This design was run with modified .lib files in place of the original ASAP7 PDK's. Gate delays, capacitances and power were changed (see the excerpt below), so these are not the results of the original ASAP7. The PDK's .lef, .gds and wire RC files are unchanged.

## config.mk

```make
export PLATFORM = asap7
export DESIGN_NAME = sdram_port_arbiter
export DESIGN_NICKNAME = d
export VERILOG_FILES = /design/src/rtl/sdram_arb_pkg.sv /design/src/rtl/round_robin_picker.sv /design/src/rtl/sdram_port_arbiter.sv
export SDC_FILE = /design/constraint.sdc
export NUM_CORES = 1
export LEC_CHECK = 0
export ABC_CLOCK_PERIOD_IN_PS = 450
export BC_NLDM_LIB_FILES = /design/modified/asap7sc7p5t_AO_RVT_FF_nldm_211120.lib /design/modified/asap7sc7p5t_INVBUF_RVT_FF_nldm_220122.lib /design/modified/asap7sc7p5t_OA_RVT_FF_nldm_211120.lib /design/modified/asap7sc7p5t_SIMPLE_RVT_FF_nldm_211120.lib /design/modified/asap7sc7p5t_SEQ_RVT_FF_nldm_220123.lib
export BUFFER_PORTS_ARGS = -buffer_cell BUFx4_ASAP7_75t_R
export CAP_MARGIN = 25
export CORE_MARGIN = 0.75
export CORE_UTILIZATION = 57
export CORNER = BC
export CTS_BUF_LIST = BUFx8_ASAP7_75t_R
export DETAILED_ROUTE_END_ITERATION = 12
export GPL_TIMING_DRIVEN = 0
export PLACE_DENSITY = 0.9
export SLEW_MARGIN = 20
export SYNTH_ARGS = -nofsm -noshare
export SYNTH_HDL_FRONTEND = slang
export SYNTH_SLANG_ARGS = --single-unit
export TNS_END_PERCENT = 20
```

## constraint.sdc

```tcl
# times in ps, capacitances in fF
create_clock -name CLK -period 450 [get_ports CLK]
set_input_delay 22.5 -clock CLK [delete_from_list [all_inputs] [get_ports CLK]]
set_output_delay 22.5 -clock CLK [all_outputs]
set_load 0.5 [all_outputs]
```

## src/rtl/sdram_arb_pkg.sv

```systemverilog
// Shared types and size derivations for the multi-port SDRAM arbiter.
package sdram_arb_pkg;

   typedef enum logic [1:0] {IDLE, ISSUE, XFER, END} arb_state_t;

   function automatic int frame_size(input int width, input int height);
      return width * height;
   endfunction

   // PTR_W: enough bits to hold any in-frame word offset
   function automatic int ptr_width(input int fsize);
      return (fsize > 1) ? $clog2(fsize) : 1;
   endfunction

   // One extra bit so a full burst count is representable
   function automatic int beat_cnt_width(input int burst_len);
      return $clog2(burst_len) + 1;
   endfunction

   function automatic int idx_width(input int n);
      return (n > 1) ? $clog2(n) : 1;
   endfunction

endpackage

```

## src/rtl/round_robin_picker.sv

```systemverilog
// Combinational round-robin pick: first requester searching upward from last+1.
module round_robin_picker
   import sdram_arb_pkg::*;
#(
   parameter int NumPorts = 2
) (
   input  logic [NumPorts-1:0]              i_req,
   input  logic [idx_width(NumPorts)-1:0]   i_last,
   output logic [NumPorts-1:0]              o_gnt,
   output logic [idx_width(NumPorts)-1:0]   o_idx,
   output logic                             o_any
);
   localparam int IW = idx_width(NumPorts);

   always_comb begin
      o_gnt = '0;
      o_idx = '0;
      o_any = 1'b0;
      for (int i = 1; i <= NumPorts; i++) begin
         if (!o_any && i_req[(int'(i_last) + i) % NumPorts]) begin
            o_any = 1'b1;
            o_gnt[(int'(i_last) + i) % NumPorts] = 1'b1;
            o_idx = IW'((int'(i_last) + i) % NumPorts);
         end
      end
   end

endmodule

```

## src/rtl/sdram_port_arbiter.sv

```systemverilog
// Round-robin arbiter of burst clients onto one SDRAM controller, with a
// private wrapping frame pointer per port.
module sdram_port_arbiter
   import sdram_arb_pkg::*;
#(
   parameter int NumPorts          = 2,
   parameter int FrameWidth        = 640,
   parameter int FrameHeight       = 480,
   parameter int BurstLengthSDRAM  = 8,
   parameter int PixelBitWidth     = 16,
   parameter int AddressWidthSDRAM = 24
) (
   input  logic                               CLK,
   input  logic                               RST,
   input  logic [NumPorts-1:0]                i_req,
   input  logic [NumPorts-1:0]                i_rd,
   input  logic [NumPorts-1:0]                i_restart,
   input  logic [NumPorts*PixelBitWidth-1:0]  i_wdata,
   output logic [NumPorts-1:0]                o_wready,
   output logic [PixelBitWidth-1:0]           o_rdata,
   output logic [NumPorts-1:0]                o_rvalid,
   output logic [NumPorts-1:0]                o_grant,
   output logic [NumPorts-1:0]                o_done,
   output logic [NumPorts-1:0]                o_err,
   input  logic                               i_sdram_busy,
   input  logic                               i_sdram_valid_wr,
   input  logic                               i_sdram_valid_rd,
   input  logic [PixelBitWidth-1:0]           i_sdram_pixel,
   output logic                               o_sdram_enable,
   output logic                               o_sdram_read,
   output logic [PixelBitWidth-1:0]           o_sdram_pixel,
   output logic [AddressWidthSDRAM-1:0]       o_sdram_addr
);
   localparam int FS = frame_size(FrameWidth, FrameHeight);
   localparam int PW = ptr_width(FS);
   localparam int CW = beat_cnt_width(BurstLengthSDRAM);
   localparam int IW = idx_width(NumPorts);

   arb_state_t                     state, state_nxt;
   logic [IW-1:0]                  last, gidx, pick_idx;
   logic [NumPorts-1:0]            pick_gnt, rst_pend;
   logic                           pick_any, rd_lat, start, beat, full;
   logic [CW-1:0]                  cnt;
   logic [NumPorts-1:0][PW-1:0]    ptr;
   logic [PW:0]                    ptr_sum;

   round_robin_picker #(.NumPorts(NumPorts)) u_pick (
      .i_req  (i_req),
      .i_last (last),
      .o_gnt  (pick_gnt),
      .o_idx  (pick_idx),
      .o_any  (pick_any)
   );

   assign start   = (state == IDLE) && !i_sdram_busy && pick_any;
   assign beat    = (state == XFER) && (rd_lat ? i_sdram_valid_rd : i_sdram_valid_wr);
   assign full    = (cnt == CW'(BurstLengthSDRAM));
   assign ptr_sum = {1'b0, ptr[gidx]} + (PW+1)'(BurstLengthSDRAM);

   always_ff @(posedge CLK) begin
      if (!RST) state <= IDLE;
      else      state <= state_nxt;
   end

   always_comb begin
      state_nxt = state;
      case (state)
         IDLE:    if (start) state_nxt = ISSUE;
         ISSUE:   if (i_sdram_busy) state_nxt = XFER;
         XFER:    if (!i_sdram_busy) state_nxt = END;
         END:     state_nxt = IDLE;
         default: state_nxt = IDLE;
      endcase
   end

   always_ff @(posedge CLK) begin
      if (!RST) begin
         o_grant        <= '0;
         o_done         <= '0;
         o_err          <= '0;
         o_rvalid       <= '0;
         o_rdata        <= '0;
         o_sdram_enable <= 1'b0;
         o_sdram_read   <= 1'b0;
         gidx           <= '0;
         rd_lat         <= 1'b0;
         cnt            <= '0;
         rst_pend       <= '0;
         ptr            <= '0;
         last           <= IW'(NumPorts - 1);
      end else begin
         o_done   <= '0;
         o_err    <= '0;
         o_rvalid <= '0;
         // A restart on the owning port must not race the END pointer update
         rst_pend <= (state == END) ? '0 : (rst_pend | (i_restart & o_grant));
         for (int q = 0; q < NumPorts; q++)
            if (i_restart[q] && !o_grant[q]) ptr[q] <= '0;
         case (state)
            IDLE: if (start) begin
               o_grant        <= pick_gnt;
               gidx           <= pick_idx;
               rd_lat         <= i_rd[pick_idx];
               o_sdram_read   <= i_rd[pick_idx];
               o_sdram_enable <= 1'b1;
               cnt            <= '0;
            end
            ISSUE: if (i_sdram_busy) begin
               o_sdram_enable <= 1'b0;
               o_sdram_read   <= 1'b0;
            end
            XFER: begin
               if (beat && !full) cnt <= cnt + 1'b1;
               if (rd_lat && i_sdram_valid_rd) begin
                  o_rdata  <= i_sdram_pixel;
                  o_rvalid <= o_grant;
               end
            end
            END: begin
               if (full) o_done <= o_grant;
               else      o_err  <= o_grant;
               if (rst_pend[gidx] || i_restart[gidx]) ptr[gidx] <= '0;
               else if (full) ptr[gidx] <= (ptr_sum == (PW+1)'(FS)) ? '0 : ptr_sum[PW-1:0];
               o_grant <= '0;
               last    <= gidx;
            end
            default: ;
         endcase
      end
   end

   assign o_wready      = (state == XFER && !rd_lat && i_sdram_valid_wr) ? o_grant : '0;
   assign o_sdram_pixel = (state == XFER && !rd_lat) ?
                          i_wdata[int'(gidx)*PixelBitWidth +: PixelBitWidth] : '0;
   assign o_sdram_addr  = (state == ISSUE) ?
                          AddressWidthSDRAM'(int'(gidx) * FS) + AddressWidthSDRAM'(ptr[gidx]) : '0;

endmodule
```

## asap7_excerpts/config.mk

```make
# Excerpt of asap7/config.mk
# A value set with ?= is a default, which the design's own settings replace.
export DONT_USE_CELLS          = *x1p*_ASAP7* *xp*_ASAP7*
export DONT_USE_CELLS          += SDF* ICG*
export IO_PLACER_H             ?= M4
export IO_PLACER_V             ?= M5
export PLACE_DENSITY ?= 0.60
export MIN_ROUTING_LAYER       ?= M2
export MIN_CLK_ROUTING_LAYER   ?= M4
export MAX_ROUTING_LAYER       ?= M7
```

## asap7_excerpts/tech.lef

```lef
# Excerpt of asap7/lef/asap7_tech_1x_201209.lef
LAYER M2
  TYPE ROUTING ;
  DIRECTION HORIZONTAL ;
  WIDTH 0.018 ;
  PITCH 0.045 0.036 ;
END M2
LAYER M3
  TYPE ROUTING ;
  DIRECTION VERTICAL ;
  PITCH 0.036 ;
  WIDTH 0.018 ;
END M3
LAYER M4
  TYPE ROUTING ;
  DIRECTION HORIZONTAL ;
  PITCH 0.048 ;
  WIDTH 0.024 ;
END M4
LAYER M5
  TYPE ROUTING ;
  DIRECTION VERTICAL ;
  PITCH 0.048 ;
  WIDTH 0.024 ;
END M5
LAYER M6
  TYPE ROUTING ;
  DIRECTION HORIZONTAL ;
  PITCH 0.064 ;
  WIDTH 0.032 ;
END M6
LAYER M7
  TYPE ROUTING ;
  DIRECTION VERTICAL ;
  PITCH 0.064 ;
  WIDTH 0.032 ;
  TYPE ROUTING ;
  DIRECTION VERTICAL ;
END M7
# Excerpt of asap7/lef/asap7sc7p5t_28_R_1x_220121a.lef
SITE asap7sc7p5t
  CLASS CORE ;
  SIZE 0.054 BY 0.270 ;
END asap7sc7p5t
```

## asap7_excerpts/setRC.tcl

```tcl
# Excerpt of asap7/setRC.tcl
# kohm/um and fF/um, for estimates until the routed wires are extracted.
set_layer_rc -layer M2 -resistance 4.62311E-02 -capacitance 1.84542E-01
set_layer_rc -layer M3 -resistance 3.63251E-02 -capacitance 1.53955E-01
set_layer_rc -layer M4 -resistance 2.03083E-02 -capacitance 1.89434E-01
set_layer_rc -layer M5 -resistance 1.93005E-02 -capacitance 1.71593E-01
set_layer_rc -layer M6 -resistance 1.18619E-02 -capacitance 1.76146E-01
set_layer_rc -layer M7 -resistance 1.25311E-02 -capacitance 1.47030E-01
set_wire_rc -signal -resistance 3.23151E-02 -capacitance 1.73323E-01
set_wire_rc -clock -resistance 5.13971E-02 -capacitance 1.44549E-01
```

## asap7_excerpts/modified/cells.lib

```liberty
/* modified .lib (not the original values) */
/* Excerpt of the modified library that the flow read. Cells: for some kinds of gate, the type with
   the most total area after synthesis (run 1). Some cells of the worst setup path after synthesis
   (run 1) are included. Delay tables are given for some arcs of that path, cut to the rows and
   columns near its slews and loads. Further tables are examples, with their first few index points
   only. Units and nominal conditions, the same in each file, are given once. Everything else is
   left out. */
/* /design/modified/asap7sc7p5t_AO_RVT_FF_nldm_211120.lib (modified) */
library (asap7sc7p5t_AO_RVT_FF_nldm_211120) {
  delay_model : table_lookup;
  capacitive_load_unit (1,ff);
  leakage_power_unit : "1pW";
  time_unit : "1ps";
  voltage_unit : "1V";
  input_threshold_pct_fall : 50;
  input_threshold_pct_rise : 50;
  nom_voltage : 0.77;
  output_threshold_pct_fall : 50;
  output_threshold_pct_rise : 50;
  slew_lower_threshold_pct_fall : 10;
  slew_lower_threshold_pct_rise : 10;
  slew_upper_threshold_pct_fall : 90;
  slew_upper_threshold_pct_rise : 90;
  lu_table_template (delay_template_7x7_x1) {
    variable_1 : input_net_transition;
    variable_2 : total_output_net_capacitance;
  }
  power_lut_template (power_template_7x7_x1) {
    variable_1 : input_transition_time;
    variable_2 : total_output_net_capacitance;
  }
  cell (AO21x1_ASAP7_75t_R) {
    area : 0.08748;
    leakage_power () {
      value : 62.3315;
    }
    pin (Y) {
      direction : output;
      function : "(A1 * A2) + (B)";
      max_capacitance : 46.08;
      timing () {
        related_pin : "A1";
        timing_sense : positive_unate;
        timing_type : combinational;
        cell_rise (delay_template_7x7_x1) {
          index_1 ("5, 10");
          index_2 ("0.72, 1.44");
          values ( \
            "19.5657, 23.1752", \
            "20.9589, 24.5742" \
          );
        }
      }
      internal_power () {
        related_pin : "B";
        when : "(!A1 * !A2)";
        rise_power (power_template_7x7_x1) {
          index_1 ("5, 10, 20");
          index_2 ("0.72, 1.44, 2.88");
          values ( \
            "0.245389, 0.256933, 0.266945", \
            "0.233607, 0.243106, 0.253468", \
            "0.226708, 0.235318, 0.246262" \
          );
        }
      }
    }
    pin (A1) {
      direction : input;
      capacitance : 0.564207;
      rise_capacitance : 0.564207;
      fall_capacitance : 0.556553;
    }
    pin (A2) {
      direction : input;
      capacitance : 0.577097;
      rise_capacitance : 0.577097;
      fall_capacitance : 0.576941;
    }
    pin (B) {
      direction : input;
      capacitance : 0.577361;
      rise_capacitance : 0.570404;
      fall_capacitance : 0.577361;
    }
  }
}
/* /design/modified/asap7sc7p5t_INVBUF_RVT_FF_nldm_220122.lib (modified) */
library (asap7sc7p5t_INVBUF_RVT_FF_nldm_211120) {
  lu_table_template (delay_template_7x7_x1) {
    variable_1 : input_net_transition;
    variable_2 : total_output_net_capacitance;
  }
  cell (BUFx2_ASAP7_75t_R) {
    area : 0.0729;
    leakage_power () {
      value : 68.7131;
    }
    pin (Y) {
      direction : output;
      function : "A";
      max_capacitance : 92.16;
    }
    pin (A) {
      direction : input;
      capacitance : 0.467404;
      rise_capacitance : 0.467404;
      fall_capacitance : 0.467132;
    }
  }
  cell (BUFx3_ASAP7_75t_R) {
    area : 0.08748;
    pin (Y) {
      direction : output;
      function : "A";
      max_capacitance : 92.16;
      timing () {
        related_pin : "A";
        timing_sense : positive_unate;
        timing_type : combinational;
        cell_rise (delay_template_7x7_x1) {
          index_1 ("5, 10");
          index_2 ("5.76, 11.52, 23.04");
          values ( \
            "19.7256, 26.2095, 38.7543", \
            "21.5506, 28.0252, 40.5717" \
          );
        }
      }
    }
    pin (A) {
      direction : input;
      capacitance : 0.561746;
      rise_capacitance : 0.561626;
      fall_capacitance : 0.561746;
    }
  }
  cell (INVx1_ASAP7_75t_R) {
    area : 0.04374;
    leakage_power () {
      value : 37.8348;
    }
    pin (Y) {
      direction : output;
      function : "!A";
      max_capacitance : 46.08;
      timing () {
        related_pin : "A";
        timing_sense : negative_unate;
        timing_type : combinational;
        cell_rise (delay_template_7x7_x1) {
          index_1 ("5, 10");
          index_2 ("0.72, 1.44");
          values ( \
            "6.69248, 9.2372", \
            "8.59699, 11.4041" \
          );
        }
      }
    }
    pin (A) {
      direction : input;
      capacitance : 0.793111;
      rise_capacitance : 0.793066;
      fall_capacitance : 0.793111;
    }
  }
}
/* /design/modified/asap7sc7p5t_OA_RVT_FF_nldm_211120.lib (modified) */
library (asap7sc7p5t_OA_RVT_FF_nldm_211120) {
  lu_table_template (delay_template_7x7_x1) {
    variable_1 : input_net_transition;
    variable_2 : total_output_net_capacitance;
  }
  cell (OA211x2_ASAP7_75t_R) {
    area : 0.11664;
    leakage_power () {
      value : 108.771;
    }
    pin (Y) {
      direction : output;
      function : "(A1 * B * C) + (A2 * B * C)";
      max_capacitance : 92.16;
      timing () {
        related_pin : "A1";
        timing_sense : positive_unate;
        timing_type : combinational;
        cell_fall (delay_template_7x7_x1) {
          index_1 ("5, 10");
          index_2 ("1.44, 2.88, 5.76");
          values ( \
            "25.4724, 28.6464, 33.8281", \
            "26.6555, 29.8449, 35.0225" \
          );
        }
      }
    }
    pin (A1) {
      direction : input;
      capacitance : 0.546578;
      rise_capacitance : 0.542005;
      fall_capacitance : 0.546578;
    }
    pin (A2) {
      direction : input;
      capacitance : 0.576123;
      rise_capacitance : 0.575768;
      fall_capacitance : 0.576123;
    }
    pin (B) {
      direction : input;
      capacitance : 0.441387;
      rise_capacitance : 0.441387;
      fall_capacitance : 0.434594;
    }
    pin (C) {
      direction : input;
      capacitance : 0.451734;
      rise_capacitance : 0.451734;
      fall_capacitance : 0.443533;
    }
  }
}
/* /design/modified/asap7sc7p5t_SIMPLE_RVT_FF_nldm_211120.lib (modified) */
library (asap7sc7p5t_SIMPLE_RVT_FF_nldm_250407) {
  lu_table_template (delay_template_7x7) {
    variable_1 : input_net_transition;
    variable_2 : total_output_net_capacitance;
  }
  power_lut_template (power_template_7x7) {
    variable_1 : input_transition_time;
    variable_2 : total_output_net_capacitance;
  }
  cell (AND2x2_ASAP7_75t_R) {
    area : 0.08748;
    cell_leakage_power : 77.6811;
    leakage_power () {
      value : 77.6811;
    }
    pin (Y) {
      direction : output;
      function : "(A * B)";
      max_capacitance : 92.16;
      internal_power () {
        related_pin : "B";
        rise_power (power_template_7x7) {
          index_1 ("5, 10, 20");
          index_2 ("1.44, 2.88, 5.76");
          values ( \
            "0.652546, 0.674337, 0.69531", \
            "0.642678, 0.661726, 0.684822", \
            "0.630261, 0.642042, 0.666781" \
          );
        }
      }
    }
    pin (A) {
      direction : input;
      capacitance : 0.644701;
      rise_capacitance : 0.644701;
      fall_capacitance : 0.631829;
    }
    pin (B) {
      direction : input;
      capacitance : 0.657793;
      rise_capacitance : 0.656798;
      fall_capacitance : 0.657793;
    }
  }
  cell (AND5x1_ASAP7_75t_R) {
    area : 0.11664;
    pin (Y) {
      direction : output;
      function : "(A * B * C * D * E)";
      max_capacitance : 368.64;
      timing () {
        related_pin : "C";
        timing_sense : positive_unate;
        timing_type : combinational;
        cell_rise (delay_template_7x7) {
          index_1 ("5, 10, 20");
          index_2 ("5.76, 11.52, 23.04");
          values ( \
            "51.2634, 70.6762, 107.848", \
            "52.3125, 71.7356, 108.91", \
            "54.2172, 73.6313, 110.827" \
          );
        }
      }
    }
    pin (A) {
      direction : input;
      capacitance : 0.64499;
      rise_capacitance : 0.642862;
      fall_capacitance : 0.64499;
    }
    pin (B) {
      direction : input;
      capacitance : 0.593984;
      rise_capacitance : 0.593984;
      fall_capacitance : 0.582435;
    }
    pin (C) {
      direction : input;
      capacitance : 0.592374;
      rise_capacitance : 0.592374;
      fall_capacitance : 0.579795;
    }
    pin (D) {
      direction : input;
      capacitance : 0.592007;
      rise_capacitance : 0.592007;
      fall_capacitance : 0.578738;
    }
    pin (E) {
      direction : input;
      capacitance : 0.638862;
      rise_capacitance : 0.638862;
      fall_capacitance : 0.624603;
    }
  }
  cell (NAND2x1_ASAP7_75t_R) {
    area : 0.08748;
    cell_leakage_power : 73.0228;
    leakage_power () {
      value : 73.0228;
    }
    pin (Y) {
      direction : output;
      function : "(!A) + (!B)";
      max_capacitance : 46.08;
      timing () {
        related_pin : "B";
        timing_sense : negative_unate;
        timing_type : combinational;
        cell_rise (delay_template_7x7) {
          index_1 ("10, 20");
          index_2 ("0.72, 1.44");
          values ( \
            "9.75484, 12.3955", \
            "12.5578, 16.05" \
          );
        }
      }
    }
    pin (A) {
      direction : input;
      capacitance : 0.917133;
      rise_capacitance : 0.917133;
      fall_capacitance : 0.888513;
    }
    pin (B) {
      direction : input;
      capacitance : 0.918467;
      rise_capacitance : 0.917099;
      fall_capacitance : 0.918467;
    }
  }
  cell (NOR2x1_ASAP7_75t_R) {
    area : 0.08748;
    cell_leakage_power : 43.5793;
    leakage_power () {
      value : 43.5793;
    }
    pin (Y) {
      direction : output;
      function : "(!A * !B)";
      max_capacitance : 46.08;
      timing () {
        related_pin : "A";
        timing_sense : negative_unate;
        timing_type : combinational;
        cell_rise (delay_template_7x7) {
          index_1 ("5, 10, 20");
          index_2 ("0.72, 1.44");
          values ( \
            "11.9441, 15.2695", \
            "14.0895, 17.5211", \
            "16.8535, 20.9449" \
          );
        }
      }
    }
    pin (A) {
      direction : input;
      capacitance : 1.02407;
      rise_capacitance : 0.989585;
      fall_capacitance : 1.02407;
    }
    pin (B) {
      direction : input;
      capacitance : 1.03794;
      rise_capacitance : 1.03794;
      fall_capacitance : 1.0361;
    }
  }
  cell (OR2x2_ASAP7_75t_R) {
    area : 0.08748;
    cell_leakage_power : 136.703;
    leakage_power () {
      value : 136.703;
    }
    pin (Y) {
      direction : output;
      function : "(A) + (B)";
      max_capacitance : 92.16;
    }
    pin (A) {
      direction : input;
      capacitance : 0.614307;
      rise_capacitance : 0.600817;
      fall_capacitance : 0.614307;
    }
    pin (B) {
      direction : input;
      capacitance : 0.612085;
      rise_capacitance : 0.612085;
      fall_capacitance : 0.611474;
    }
  }
  cell (OR5x1_ASAP7_75t_R) {
    area : 0.11664;
    pin (Y) {
      direction : output;
      function : "(A) + (B) + (C) + (D) + (E)";
      max_capacitance : 46.08;
      timing () {
        related_pin : "E";
        timing_sense : positive_unate;
        timing_type : combinational;
        cell_fall (delay_template_7x7) {
          index_1 ("10, 20, 40");
          index_2 ("0.72, 1.44");
          values ( \
            "44.6346, 49.0053", \
            "46.6417, 51.0158", \
            "49.9229, 54.3175" \
          );
        }
      }
    }
    pin (A) {
      direction : input;
      capacitance : 0.607054;
      rise_capacitance : 0.607054;
      fall_capacitance : 0.605017;
    }
    pin (B) {
      direction : input;
      capacitance : 0.559051;
      rise_capacitance : 0.54686;
      fall_capacitance : 0.559051;
    }
    pin (C) {
      direction : input;
      capacitance : 0.556907;
      rise_capacitance : 0.544124;
      fall_capacitance : 0.556907;
    }
    pin (D) {
      direction : input;
      capacitance : 0.557342;
      rise_capacitance : 0.543565;
      fall_capacitance : 0.557342;
    }
    pin (E) {
      direction : input;
      capacitance : 0.600964;
      rise_capacitance : 0.586311;
      fall_capacitance : 0.600964;
    }
  }
  cell (TIELOx1_ASAP7_75t_R) {
    area : 0.04374;
    cell_leakage_power : 1.01739;
    leakage_power () {
      value : 1.01739;
    }
    pin (L) {
      direction : output;
      function : "0";
    }
  }
  cell (XNOR2x2_ASAP7_75t_R) {
    area : 0.16038;
    cell_leakage_power : 180.607;
    leakage_power () {
      value : 180.607;
    }
    pin (Y) {
      direction : output;
      function : "(A * B) + (!A * !B)";
      max_capacitance : 92.16;
    }
    pin (A) {
      direction : input;
      capacitance : 1.12553;
      rise_capacitance : 1.11886;
      fall_capacitance : 1.12553;
    }
    pin (B) {
      direction : input;
      capacitance : 1.05491;
      rise_capacitance : 1.05491;
      fall_capacitance : 0.954946;
    }
  }
  cell (XOR2x2_ASAP7_75t_R) {
    area : 0.16038;
    pin (Y) {
      direction : output;
      function : "(A * !B) + (!A * B)";
      max_capacitance : 92.16;
      timing () {
        related_pin : "A";
        timing_sense : non_unate;
        timing_type : combinational;
        cell_fall (delay_template_7x7) {
          index_1 ("10, 20, 40, 80");
          index_2 ("1.44, 2.88, 5.76");
          values ( \
            "35.0924, 39.5478, 46.8747", \
            "40.6043, 45.0362, 52.3581", \
            "49.9294, 54.4979, 61.9397", \
            "63.1196, 67.8835, 75.5482" \
          );
        }
      }
    }
    pin (A) {
      direction : input;
      capacitance : 1.03566;
      rise_capacitance : 0.955468;
      fall_capacitance : 1.03566;
    }
    pin (B) {
      direction : input;
      capacitance : 1.12501;
      rise_capacitance : 1.12501;
      fall_capacitance : 1.11821;
    }
  }
}
/* /design/modified/asap7sc7p5t_SEQ_RVT_FF_nldm_220123.lib (modified) */
library (asap7sc7p5t_SEQ_RVT_FF_nldm_220123) {
  lu_table_template (delay_template_7x7) {
    variable_1 : input_net_transition;
    variable_2 : total_output_net_capacitance;
  }
  power_lut_template (passive_power_template_7x1) {
    variable_1 : input_transition_time;
  }
  cell (DFFHQNx1_ASAP7_75t_R) {
    area : 0.2916;
    leakage_power () {
      value : 204.949;
    }
    pin (QN) {
      direction : output;
      function : "IQN";
      max_capacitance : 46.08;
      timing () {
        related_pin : "CLK";
        timing_sense : non_unate;
        timing_type : rising_edge;
        cell_fall (delay_template_7x7) {
          index_1 ("5, 10");
          index_2 ("2.88, 5.76");
          values ( \
            "53.2038, 64.5446", \
            "55.1616, 66.5011" \
          );
        }
      }
    }
    pin (CLK) {
      direction : input;
      capacitance : 0.50113;
      rise_capacitance : 0.496751;
      fall_capacitance : 0.50113;
      internal_power () {
        when : "(!D * !QN)";
        fall_power (passive_power_template_7x1) {
          index_1 ("5, 10, 20");
          values ( \
            "1.40878, 1.39741, 1.38729" \
          );
        }
      }
    }
    pin (D) {
      direction : input;
      capacitance : 0.596496;
      rise_capacitance : 0.596496;
      fall_capacitance : 0.594486;
    }
    ff (IQN,IQNN) {
      clocked_on : "CLK";
      next_state : "!D";
    }
  }
}
```

The following results are with the modified .lib, not the original.
-- Cells and area after synthesis (run 1), for the excerpt's cell types
- cells by type (cell type ; number ; area (µm²)):
    DFFHQNx1 ; 75 ; 21.870
    AND2x2 ; 80 ; 6.998
    AO21x1 ; 70 ; 6.124
    OA211x2 ; 28 ; 3.266
    INVx1 ; 66 ; 2.887
    NAND2x1 ; 32 ; 2.799
    BUFx2 ; 38 ; 2.770
    NOR2x1 ; 28 ; 2.449
    XNOR2x2 ; 14 ; 2.245
    OR2x2 ; 20 ; 1.750
    XOR2x2 ; 6 ; 0.962
    AND5x1 ; 3 ; 0.350
    BUFx3 ; 4 ; 0.350
    OR5x1 ; 1 ; 0.117
    TIELOx1 ; 1 ; 0.044
    other types (20) ; 139 ; 15.061
    total ; 605 ; 70.042

-- Slew, load and delay along the worst setup path after synthesis (run 1)
OpenSTA, ideal clock, no wires.
- path kind: flip-flop to flip-flop
- clock arrival at the launching flip-flop: 0.0 ps
- arc by arc (cell type ; timing arc ; edge in and out ; slew at the input (ps) ; load (fF) ; cell delay (ps)):
    DFFHQNx1 ; CLK->QN ; rise->fall ; 0.0 ; 3.38 ; 53.2
    BUFx4f ; A->Y ; fall->fall ; 34.7 ; 7.78 ; 29.9
    NAND2x1 ; B->Y ; fall->rise ; 16.9 ; 0.64 ; 11.3
    OA21x2 ; B->Y ; rise->rise ; 16.5 ; 0.56 ; 19.1
    BUFx3 ; A->Y ; rise->rise ; 7.2 ; 6.18 ; 21.0
    AND5x1 ; C->Y ; rise->rise ; 18.9 ; 2.07 ; 41.6
    XOR2x2 ; A->Y ; rise->fall ; 24.9 ; 0.66 ; 40.5
    OR4x1 ; B->Y ; fall->fall ; 11.8 ; 0.60 ; 33.9
    OR5x1 ; E->Y ; fall->fall ; 12.8 ; 1.08 ; 47.4
    BUFx6f ; A->Y ; fall->fall ; 18.5 ; 5.47 ; 21.3
    AND3x1 ; C->Y ; fall->fall ; 10.2 ; 0.55 ; 15.5
    OA211x2 ; A1->Y ; fall->fall ; 7.5 ; 0.59 ; 24.2
- data arrival time: 358.9 ps
- required time: 435.9 ps
- slack: 77.0 ps

The following results are with the modified .lib, not the original.
==> results.cfg, run 1 <==
[sta]
hold_violations = 0
fin_skew_ps = 3.482
fin_crit_ps = 435.3
setup_viol = 0
fmax_mhz = 2297
drv_slew = 0
worst_pin_slew_ps = 91.13
rsz0062_at_grt = false
slew_headroom_pct = 71.52
period_share_pct = 96.73
fin_setup_tns_ps = 0

[floorplan]
row_count = 40
die_h_um = 12.59
coreArea_um2 = 119.6
die_w_um = 12.59
io_pins = 127
dieArea_um2 = 158.4
initial_core_util_pct = 58.59

[power]
p_leak_uw = 0.06215
vdd_drop_max_v = 0.005949
powerDensity_nw_per_um2 = 9533

[placement]
dp_cells = 809
hpwl_mm = 1.370
numPortBuffers = 121
place_area_um2 = 84.86
gp_congestion = 0.6274

[grt]
grt_remaining_overflow = 0
grt_pass1_wl_mm = 2.759
grt_pass1_vias = 5720
grt.total_usage_pct = 13.21
grt_max_degree = 20

[final_layout]
fillers = 586
drive_gt1_share_pct = 48.32
antenna_cells = 0
final_cells = 825
final_cell_mix = BUFx4, AND2x2, DFFHQNx1, AO21x1, INVx1
finalNetCount = 799
layout.cells.most_common = BUFx4
syn2layout_area_growth_pct = 24.31
final_area_um2 = 87.07

[hold_path]
hold_path_class = input pin to flip-flop
worstHoldPathCells = 3

[clock_network]
clockBufferDepth = 2
cts_buffers = 9
cts-root-buf = BUFx8
clk_latency_ps = 50
cts_hold_buf = 0
cts_tree = built
clk_pin_slew_ps = 17
cts_resized = 0
htree_levels = 3
clock_sinks = 75

[worst_setup_path]
rr_worst_depth = 11
critPathArrivalTime_ps = 413
cp.required_ps = 428
cp-end-kind = primary output
worstSetupStartpointType = flip-flop
crit_path_max_fanout = 19
critical_path_class = flip-flop to primary output

[status]
status = finished clean

[detailed_routing]
wire_per_inst_um = 2.091
firstDrtPassIters = 4
dr.first_iter.drc_count = 107
vias_per_cell = 7.200
drt.antenna.violating_nets = 0
drt_wl_total_mm = 1.725
dr_total_vias = 5940
drc = 0

[synthesis]
synth.cell_area_um2 = 70.04
synthCells = 605
synth_seq_cells = 75
synth-seq-area-share_pct = 31.22
yosysWarnings = 1
synthTopCellsByArea = DFFHQNx1, AND2x2, AO21x1, OA211x2, INVx1
yosysTopAreaCellShare_pct = 31.22
synth.distinct_cells = 35
synth.largest_area_cell = DFFHQNx1
avgSynthCellArea_um2 = 0.1158

[run]
maxCapViolations = 0
## layer usage
layer  up-vias  global-route usage, %  wire, um
M7           -                      0         0
M1        2306                      -         -
M6           0                      0         1
M4         102                  4.318       247
M3         545                  27.85       838
M5           4                  3.597        67
M2        2983                  28.40       570
## synth_stat cells
library cell and count:
AND2x2 80, AND3x1 32, AND3x2 2, AND4x1 7
AND4x2 2, AND5x1 3, AND5x2 1, AO21x1 70
AO221x1 3, AO22x1 1, AO32x1 23, AOI211x1 2
AOI21x1 7, BUFx2 38, BUFx3 4, BUFx4f 1
BUFx6f 2, DFFHQNx1 75, INVx1 66, INVx2 1
NAND2x1 32, NOR2x1 28, NOR2x2 2, OA211x2 28
OA21x2 21, OAI21x1 16, OR2x2 20, OR3x1 10
OR3x2 1, OR4x1 3, OR5x1 1, TIELOx1 1
XNOR2x2 14, XOR2x1 2, XOR2x2 6
## layout make-up
| type | instances | area (um2) | share of cell area [%] |
|---|---|---|---|
| Inverter | 67 | 2.945 | 3.382 |
| Clock inverter | 6 | 0.4520 | 0.5191 |
| Multi-Input combinational cell | 417 | 41.66 | 47.84 |
| Buffer | 44 | 3.455 | 3.969 |
| Tie cell | 4 | 0.1750 | 0.2009 |
| Clock buffer | 10 | 1.750 | 2.009 |
| Tap cell | 80 | 2.333 | 2.679 |
| Sequential cell | 75 | 21.87 | 25.12 |
| Timing Repair Buffer | 122 | 12.44 | 14.28 |
## power breakdown
part | switching (uW) | total [uW] | leakage, uW | internal, uW
logic | 45.0 | 113 | 0.0438 | 67.9
clock network | 98.5 | 226 | 0.00156 | 127
registers | 1.03 | 491 | 0.0168 | 490
## flip-flops by register name (all words and copies together) (netlist names)
| register | cells |
|---|---|
| o_done | 2 |
| rst_pend | 2 |
| o_sdram_enable | 1 |
| cnt | 4 |
| gidx | 1 |
| o_err | 2 |
| last | 1 |
| state | 2 |
| o_rvalid | 2 |
| ptr | 38 |
| rd_lat | 1 |
| o_sdram_read | 1 |
| o_rdata | 16 |
| o_grant | 2 |
## path summary, 6_finish.rpt
kind	from	to	slack [ps]
min reg2reg	ptr[9]	ptr[9]	53
max	gidx	o_sdram_addr[18]	15
max reg2reg	gidx	ptr[34]	53
min	i_sdram_busy	state[0]	3
## cell families (layout without fill, tap and decap cells)
group	after synthesis	after routing	share of synthesized area [%]
AO/OA/AOI/OAI	171	171	25.44
XOR/XNOR	22	22	5.079
buffers and inverters	112	249	9.242
flip-flops	75	75	31.22
other	1	4	0.06245
AND/OR/NAND/NOR	224	224	28.96
## stage by stage
stage | total power [uW] | hold WS [ps] | util [%] | worst slack, ps
global route | 840.0 | 1.154 | 72.83 | 5.289
detailed placement | 620.8 | 52.20 | 70.98 | 31.14
floorplan | 584.5 | 28.72 | - | 77.04
global placement | 619.5 | 51.59 | 70.98 | 32.72
CTS | 828.6 | 0.9670 | 72.83 | 16.88
finish | 830.1 | 2.537 | 72.83 | 14.72
## critical path, cell delays in order (launching register included)
cell	delay, ps
DFFHQNx1	53
BUFx4f	28
BUFx3	38
AO21x1	42
OR2x2	31
AO21x1	38
OR3x1	42
XOR2x2	47
AND2x2	18
BUFx4	21
## timing repair
item,4_1_cts,5_1_grt
endpoints found under the hold margin,0,0
endpoints found under the setup margin,1,0
setup buffers,1,0
(Power assumes the default switching activity.)
==> run 2: changes to the inputs <==
ABC_CLOCK_PERIOD_IN_PS = 349   (was 450)
CORE_UTILIZATION = 51   (was 57)
PLACE_DENSITY = 0.86   (was 0.9)
clock period = 349 ps   (was 450 ps; I/O delays follow)
The following results are with the modified .lib, not the original.
==> run 2 against run 1 <==
  * The run now ends with negative setup slack unresolved
  * Design area increased by 4.5%
  * Sequential power rose by 29%
  * Die area is 10% higher
  * Combinational power up 37%
  * Power is 30% higher
  * Critical path depth is 2 higher
==> results.cfg, run 2 (synthesis gave the netlist of run 1 again) <==
[grt]
grt.total_usage_pct = 12.68
grt_remaining_overflow = 0
grt_max_degree = 14
grt_pass1_vias = 5847
grt_pass1_wl_mm = 2.829

[worst_setup_path]
reg2reg_slack_ps = -43
r2r-start = gidx
rr_worst_depth = 11
worstReg2RegEnd = ptr[34]
cp.required_ps = 395
worstSetupStartpointType = flip-flop
critPathArrivalTime_ps = 439
crit_path_max_fanout = 8
cp-end-kind = flip-flop
critical_path_class = flip-flop to flip-flop

[floorplan]
coreArea_um2 = 135.4
io_pins = 127
dieArea_um2 = 174.7
initial_core_util_pct = 51.72
die_h_um = 13.22
die_w_um = 13.22
row_count = 43

[power]
p_sw_share_pct = 17.26
power_frac_seq_pct = 58.9
p_leak_uw = 0.06665
combPwrFrac_pct = 14.4
power_frac_clock_pct = 26.7
internal-power_uw = 890.2
switchingPower_uw = 185.7
finalPower_uw = 1076
vdd_drop_max_v = 0.005215
powerDensity_nw_per_um2 = 11820

[final_layout]
layout.cells.most_common = BUFx4
largest_register_ffs = 38
finalNetCount = 825
regMostFlops = ptr
reg_top3 = ptr (38), o_rdata (16), cnt (4)
drive_gt1_share_pct = 51.10
final_cells = 857
final_cell_mix = BUFx4, AND2x2, DFFHQNx1, AO21x1, INVx1
syn2layout_area_growth_pct = 29.91
antenna_cells = 0

[detailed_routing]
firstDrtPassIters = 4
wl_m3_um = 879
dr_total_vias = 6171
m2_length_um = 628
vias_per_cell = 7.201
wire_per_inst_um = 2.121
drc = 0
drt.antenna.violating_nets = 0
dr.first_iter.drc_count = 139
wl_m4_um = 234
drt_wl_total_mm = 1.818

[sta]
fin_crit_ps = 392.3
period_share_pct = 112.4
worst_pin_slew_ps = 97.11
rsz0062_at_grt = true
drv_slew = 0
fin_skew_ps = 3.567
slew_headroom_pct = 69.65
fin_ws_ps = -43.28
hold_ws_ps = 10.68
fin_setup_tns_ps = -418.8
hold_violations = 0
fmax_mhz = 2549
setup_viol = 14

[status]
status = complete, but fails checks
violations = negative setup slack

[clock_network]
clockBufferDepth = 2
clock_sinks = 75
clk_latency_ps = 50
clk_pin_slew_ps = 16
cts_tree = built
htree_levels = 3
cts_buffers = 9
cts-root-buf = BUFx8

[hold_path]
whs_endpoint = state[0]
hold_path_class = input pin to flip-flop
worstHoldStart = i_sdram_busy
worstHoldPathCells = 4

[run]
maxCapViolations = 0

[placement]
gp_congestion = 0.6280
dp_cells = 815
hpwl_mm = 1.379
numPortBuffers = 121
run 2: cell count changes in the layout (fill, tap and decap cells not counted), sizes merged:
cell | before | now
BUF | 176 | 202
run 2: worst max-delay path by stage:
stage	from	endpoint	slack, ps	cells after the start
after floorplan	gidx	ptr[18]	-16	10
after global placement	gidx	o_sdram_addr[18]	-61	10
after detailed placement	gidx	o_sdram_addr[18]	-65	10
after CTS	gidx	ptr[34]	-41	10
after global routing	gidx	ptr[34]	-50	11
final	gidx	ptr[34]	-43	11
run 2: power by group through the flow:
| stage | clock, uW | sequential (uW) | combinational [uW] |
|---|---|---|---|
| after global placement | 0 | 656 | 143 |
| final | 287 | 634 | 155 |
| after floorplan | 0 | 656 | 98.1 |
| after CTS | 288 | 635 | 152 |
| after global routing | 299 | 634 | 159 |
| after detailed placement | 0 | 656 | 145 |
run 2: layout make-up:
cell class | count | area, um2
Sequential cell | 75 | 21.88
Multi-Input combinational cell | 417 | 42.21
Timing Repair Buffer | 148 | 15.02
Tap cell | 86 | 2.508
Tie cell | 4 | 0.1750
Fill cell | 686 | 44.43
Buffer | 44 | 4.068
Inverter | 67 | 2.945
Clock buffer | 10 | 1.750
Clock inverter | 6 | 0.4374
run 2: critical path, cell delays in order (launching register included):
cell	delay, ps
DFFHQNx2	60
BUFx6f	24
NOR2x2	13
AO32x1	38
BUFx6f	22
AND4x2	35
XOR2x2	38
OR4x1	40
OR5x1	48
BUFx6f	22
AO21x1	27
AND4x2	17
run 2: through the flow:
step | util (%) | instance area, um2 | setup WS (ps)
6_report | 67.19 | 90.99 | -43.28
5_1_grt | 67.19 | 90.99 | -49.93
4_1_cts | 66.48 | 90.03 | -41.09
3_5_place_dp | 62.94 | 85.23 | -65.11
3_3_place_gp | 62.94 | 85.23 | -61.04
2_1_floorplan | - | 70.38 | -16.29
run 2: layer usage:
metal	up-vias	GRT usage, %	part of all wire [%]
M7	-	0	0
M6	0	0	0
M5	0	4.815	4.2
M4	89	2.977	13
M3	536	26.11	48
M2	3188	27.87	35
M1	2358	-	-
run 2: timing repair:
item	in CTS	in global routing
hold buffers	1	0
setup buffers	17	8
resized for setup	26	9
cloned	1	0
setup endpoints to repair	60	33
pin swaps	14	14
hold endpoints to repair	1	0
==> run 3: changes to the inputs <==
--- a/config.mk
+++ b/config.mk
@@ -18,2 +18,3 @@
 export PLACE_DENSITY = 0.86
+export SETUP_SLACK_MARGIN = 50.0
 export SLEW_MARGIN = 20
--- a/constraint.sdc
+++ b/constraint.sdc
@@ -4,2 +4,2 @@
 set_output_delay 17.45 -clock CLK [all_outputs]
-set_load 0.5 [all_outputs]
+set_load 5 [all_outputs]
The following results are with the modified .lib, not the original.
==> run 3 against run 2 <==
  * The flow still finishes with violations (negative setup slack)
  * Combinational power increased by 22%
  * Die area is the same
  * Sequential power is essentially flat
  * Cell count rose by 1.1%
  * Count of clock-buffer cells in the layout did not move
  * Design area rose by 6.1%
  * Clock power is 2% lower
  * Highest routed layer is now M6
==> results.cfg, run 3 (synthesis gave the netlist of run 1 again) <==
[status]
status = complete, but fails checks
violations = negative setup slack

[sta]
slew_headroom_pct = 73.74
period_share_pct = 111.0
fin_crit_ps = 387.2
fin_skew_ps = 2.798
rsz0062_at_grt = true
setup_viol = 39
fin_ws_ps = -38.22
drv_slew = 0
fmax_mhz = 2582
worst_pin_slew_ps = 84.04
hold_violations = 0

[detailed_routing]
firstDrtPassIters = 4
drt_wl_total_mm = 1.992
wire_per_inst_um = 2.300
top_layer = M6
wl_m4_um = 238
drt.antenna.violating_nets = 0
vias_per_cell = 7.375
dr_total_vias = 6387
drc = 0
dr.first_iter.drc_count = 128
wl_m3_mm = 1.016
m2_length_um = 606

[run]
maxCapViolations = 0

[clock_network]
clk_latency_ps = 50
htree_levels = 3
cts_tree = built
clock_sinks = 75
cts-root-buf = BUFx8
cts_buffers = 9
clk_pin_slew_ps = 15
clockBufferDepth = 2

[floorplan]
coreArea_um2 = 135.4
initial_core_util_pct = 51.72
row_count = 43
io_pins = 127
dieArea_um2 = 174.7
die_h_um = 13.22
die_w_um = 13.22

[grt]
grt.total_usage_pct = 13.79
grt_max_degree = 13
grt_pass1_wl_mm = 3.008
grt_pass1_vias = 6089
grt_remaining_overflow = 0

[worst_setup_path]
cp.required_ps = 332
crit_path_max_fanout = 2
critPathArrivalTime_ps = 370
critical_path_class = flip-flop to primary output
worstSetupStartpointType = flip-flop
cp-end-kind = primary output

[final_layout]
finalNetCount = 834
final_cell_mix = BUFx4, DFFHQNx1, INVx1, AO21x1, AND2x2
fillers = 565
seq_area_um2 = 21.91
largest_register_ffs = 38
multi_input_area_um2 = 43.65
layout.cells.most_common = BUFx4
regMostFlops = ptr
reg_top3 = ptr (38), o_rdata (16), cnt (4)
antenna_cells = 0
drive_gt1_share_pct = 52.82
syn2layout_area_growth_pct = 37.86

[hold_path]
hold_path_class = input pin to flip-flop

[placement]
numPortBuffers = 121
hpwl_mm = 1.421
gp_congestion = 0.6131
place_worst_setup_slack_ps = -63.07

[power]
powerDensity_nw_per_um2 = 11420
vdd_drop_max_v = 0.004813
finalPower_uw = 1103
p_leak_uw = 0.07580
run 3: changes by cell type in the layout (fill, tap and decap cells not counted), sizes merged:
cell	previous run	this run
BUF	202	211
run 3: critical path: stages (launching register included):
cell and delay [ps]:
DFFHQNx2 60, BUFx6f 23, BUFx12f 16, BUFx12f 14, AO21x1 27, OR2x2 28
AO21x2 32, OR3x1 35, XOR2x2 46, AND2x2 19, BUFx6f 17
run 3: path summary, 6_finish.rpt:
check        slack (ps)         start                to  depth (start not counted)
max                 -38          gidx  o_sdram_addr[18]                         10
min                  10  i_sdram_busy          state[0]                          4
max reg2reg         -38          gidx           ptr[34]                         11
min reg2reg          57        ptr[9]            ptr[9]                          1
run 3: power by group:
group / leakage [uW] / total (uW) / switching [uW] / internal (uW)
Clock: 0.00145 / 280 / 120 / 160
Sequential: 0.0169 / 634 / 1.42 / 633
Combinational: 0.0574 / 189 / 74.9 / 114
run 3: repair_timing:
item                                    4_1_cts  5_1_grt
setup buffers                                24        8
hold buffers                                  1        0
gates resized for setup                     144       15
endpoints found under the setup margin       70       68
gates cloned                                  2        0
pin swaps                                    51       30
hold endpoints to repair                      1        0
run 3: final cells by class:
| cell class | instances | share of cell area [%] |
|---|---|---|
| buffer | 45 | 5.300 |
| clock buffer | 10 | 1.812 |
| clock inverter | 6 | 0.3775 |
| inverter | 67 | 3.080 |
| multi-input combinational | 417 | 45.21 |
| sequential | 75 | 22.69 |
| tap | 86 | 2.597 |
| tie | 4 | 0.1812 |
| timing repair buffer | 156 | 18.75 |
run 3: layer usage:
layer  vias to the layer above  GRT usage [%]
M7                           -              0
M5                           6          6.651
M2                        3264          26.19
M6                           0              0
M1                        2376              -
M3                         586          29.74
M4                         155          4.681
run 3: metrics by stage:
stage	utilization (%)	instance area, um2	TNS (ps)	cells	hold slack (ps)
after floorplan	-	70.57	-112.8	608	23.67
after global placement	63.08	85.42	-1289	815	48.94
after detailed placement	63.08	85.42	-1397	815	49.41
after CTS	70.41	95.35	-394.3	858	9.260
after global routing	71.31	96.56	-1024	866	9.322
final	71.31	96.56	-753.3	866	10.44
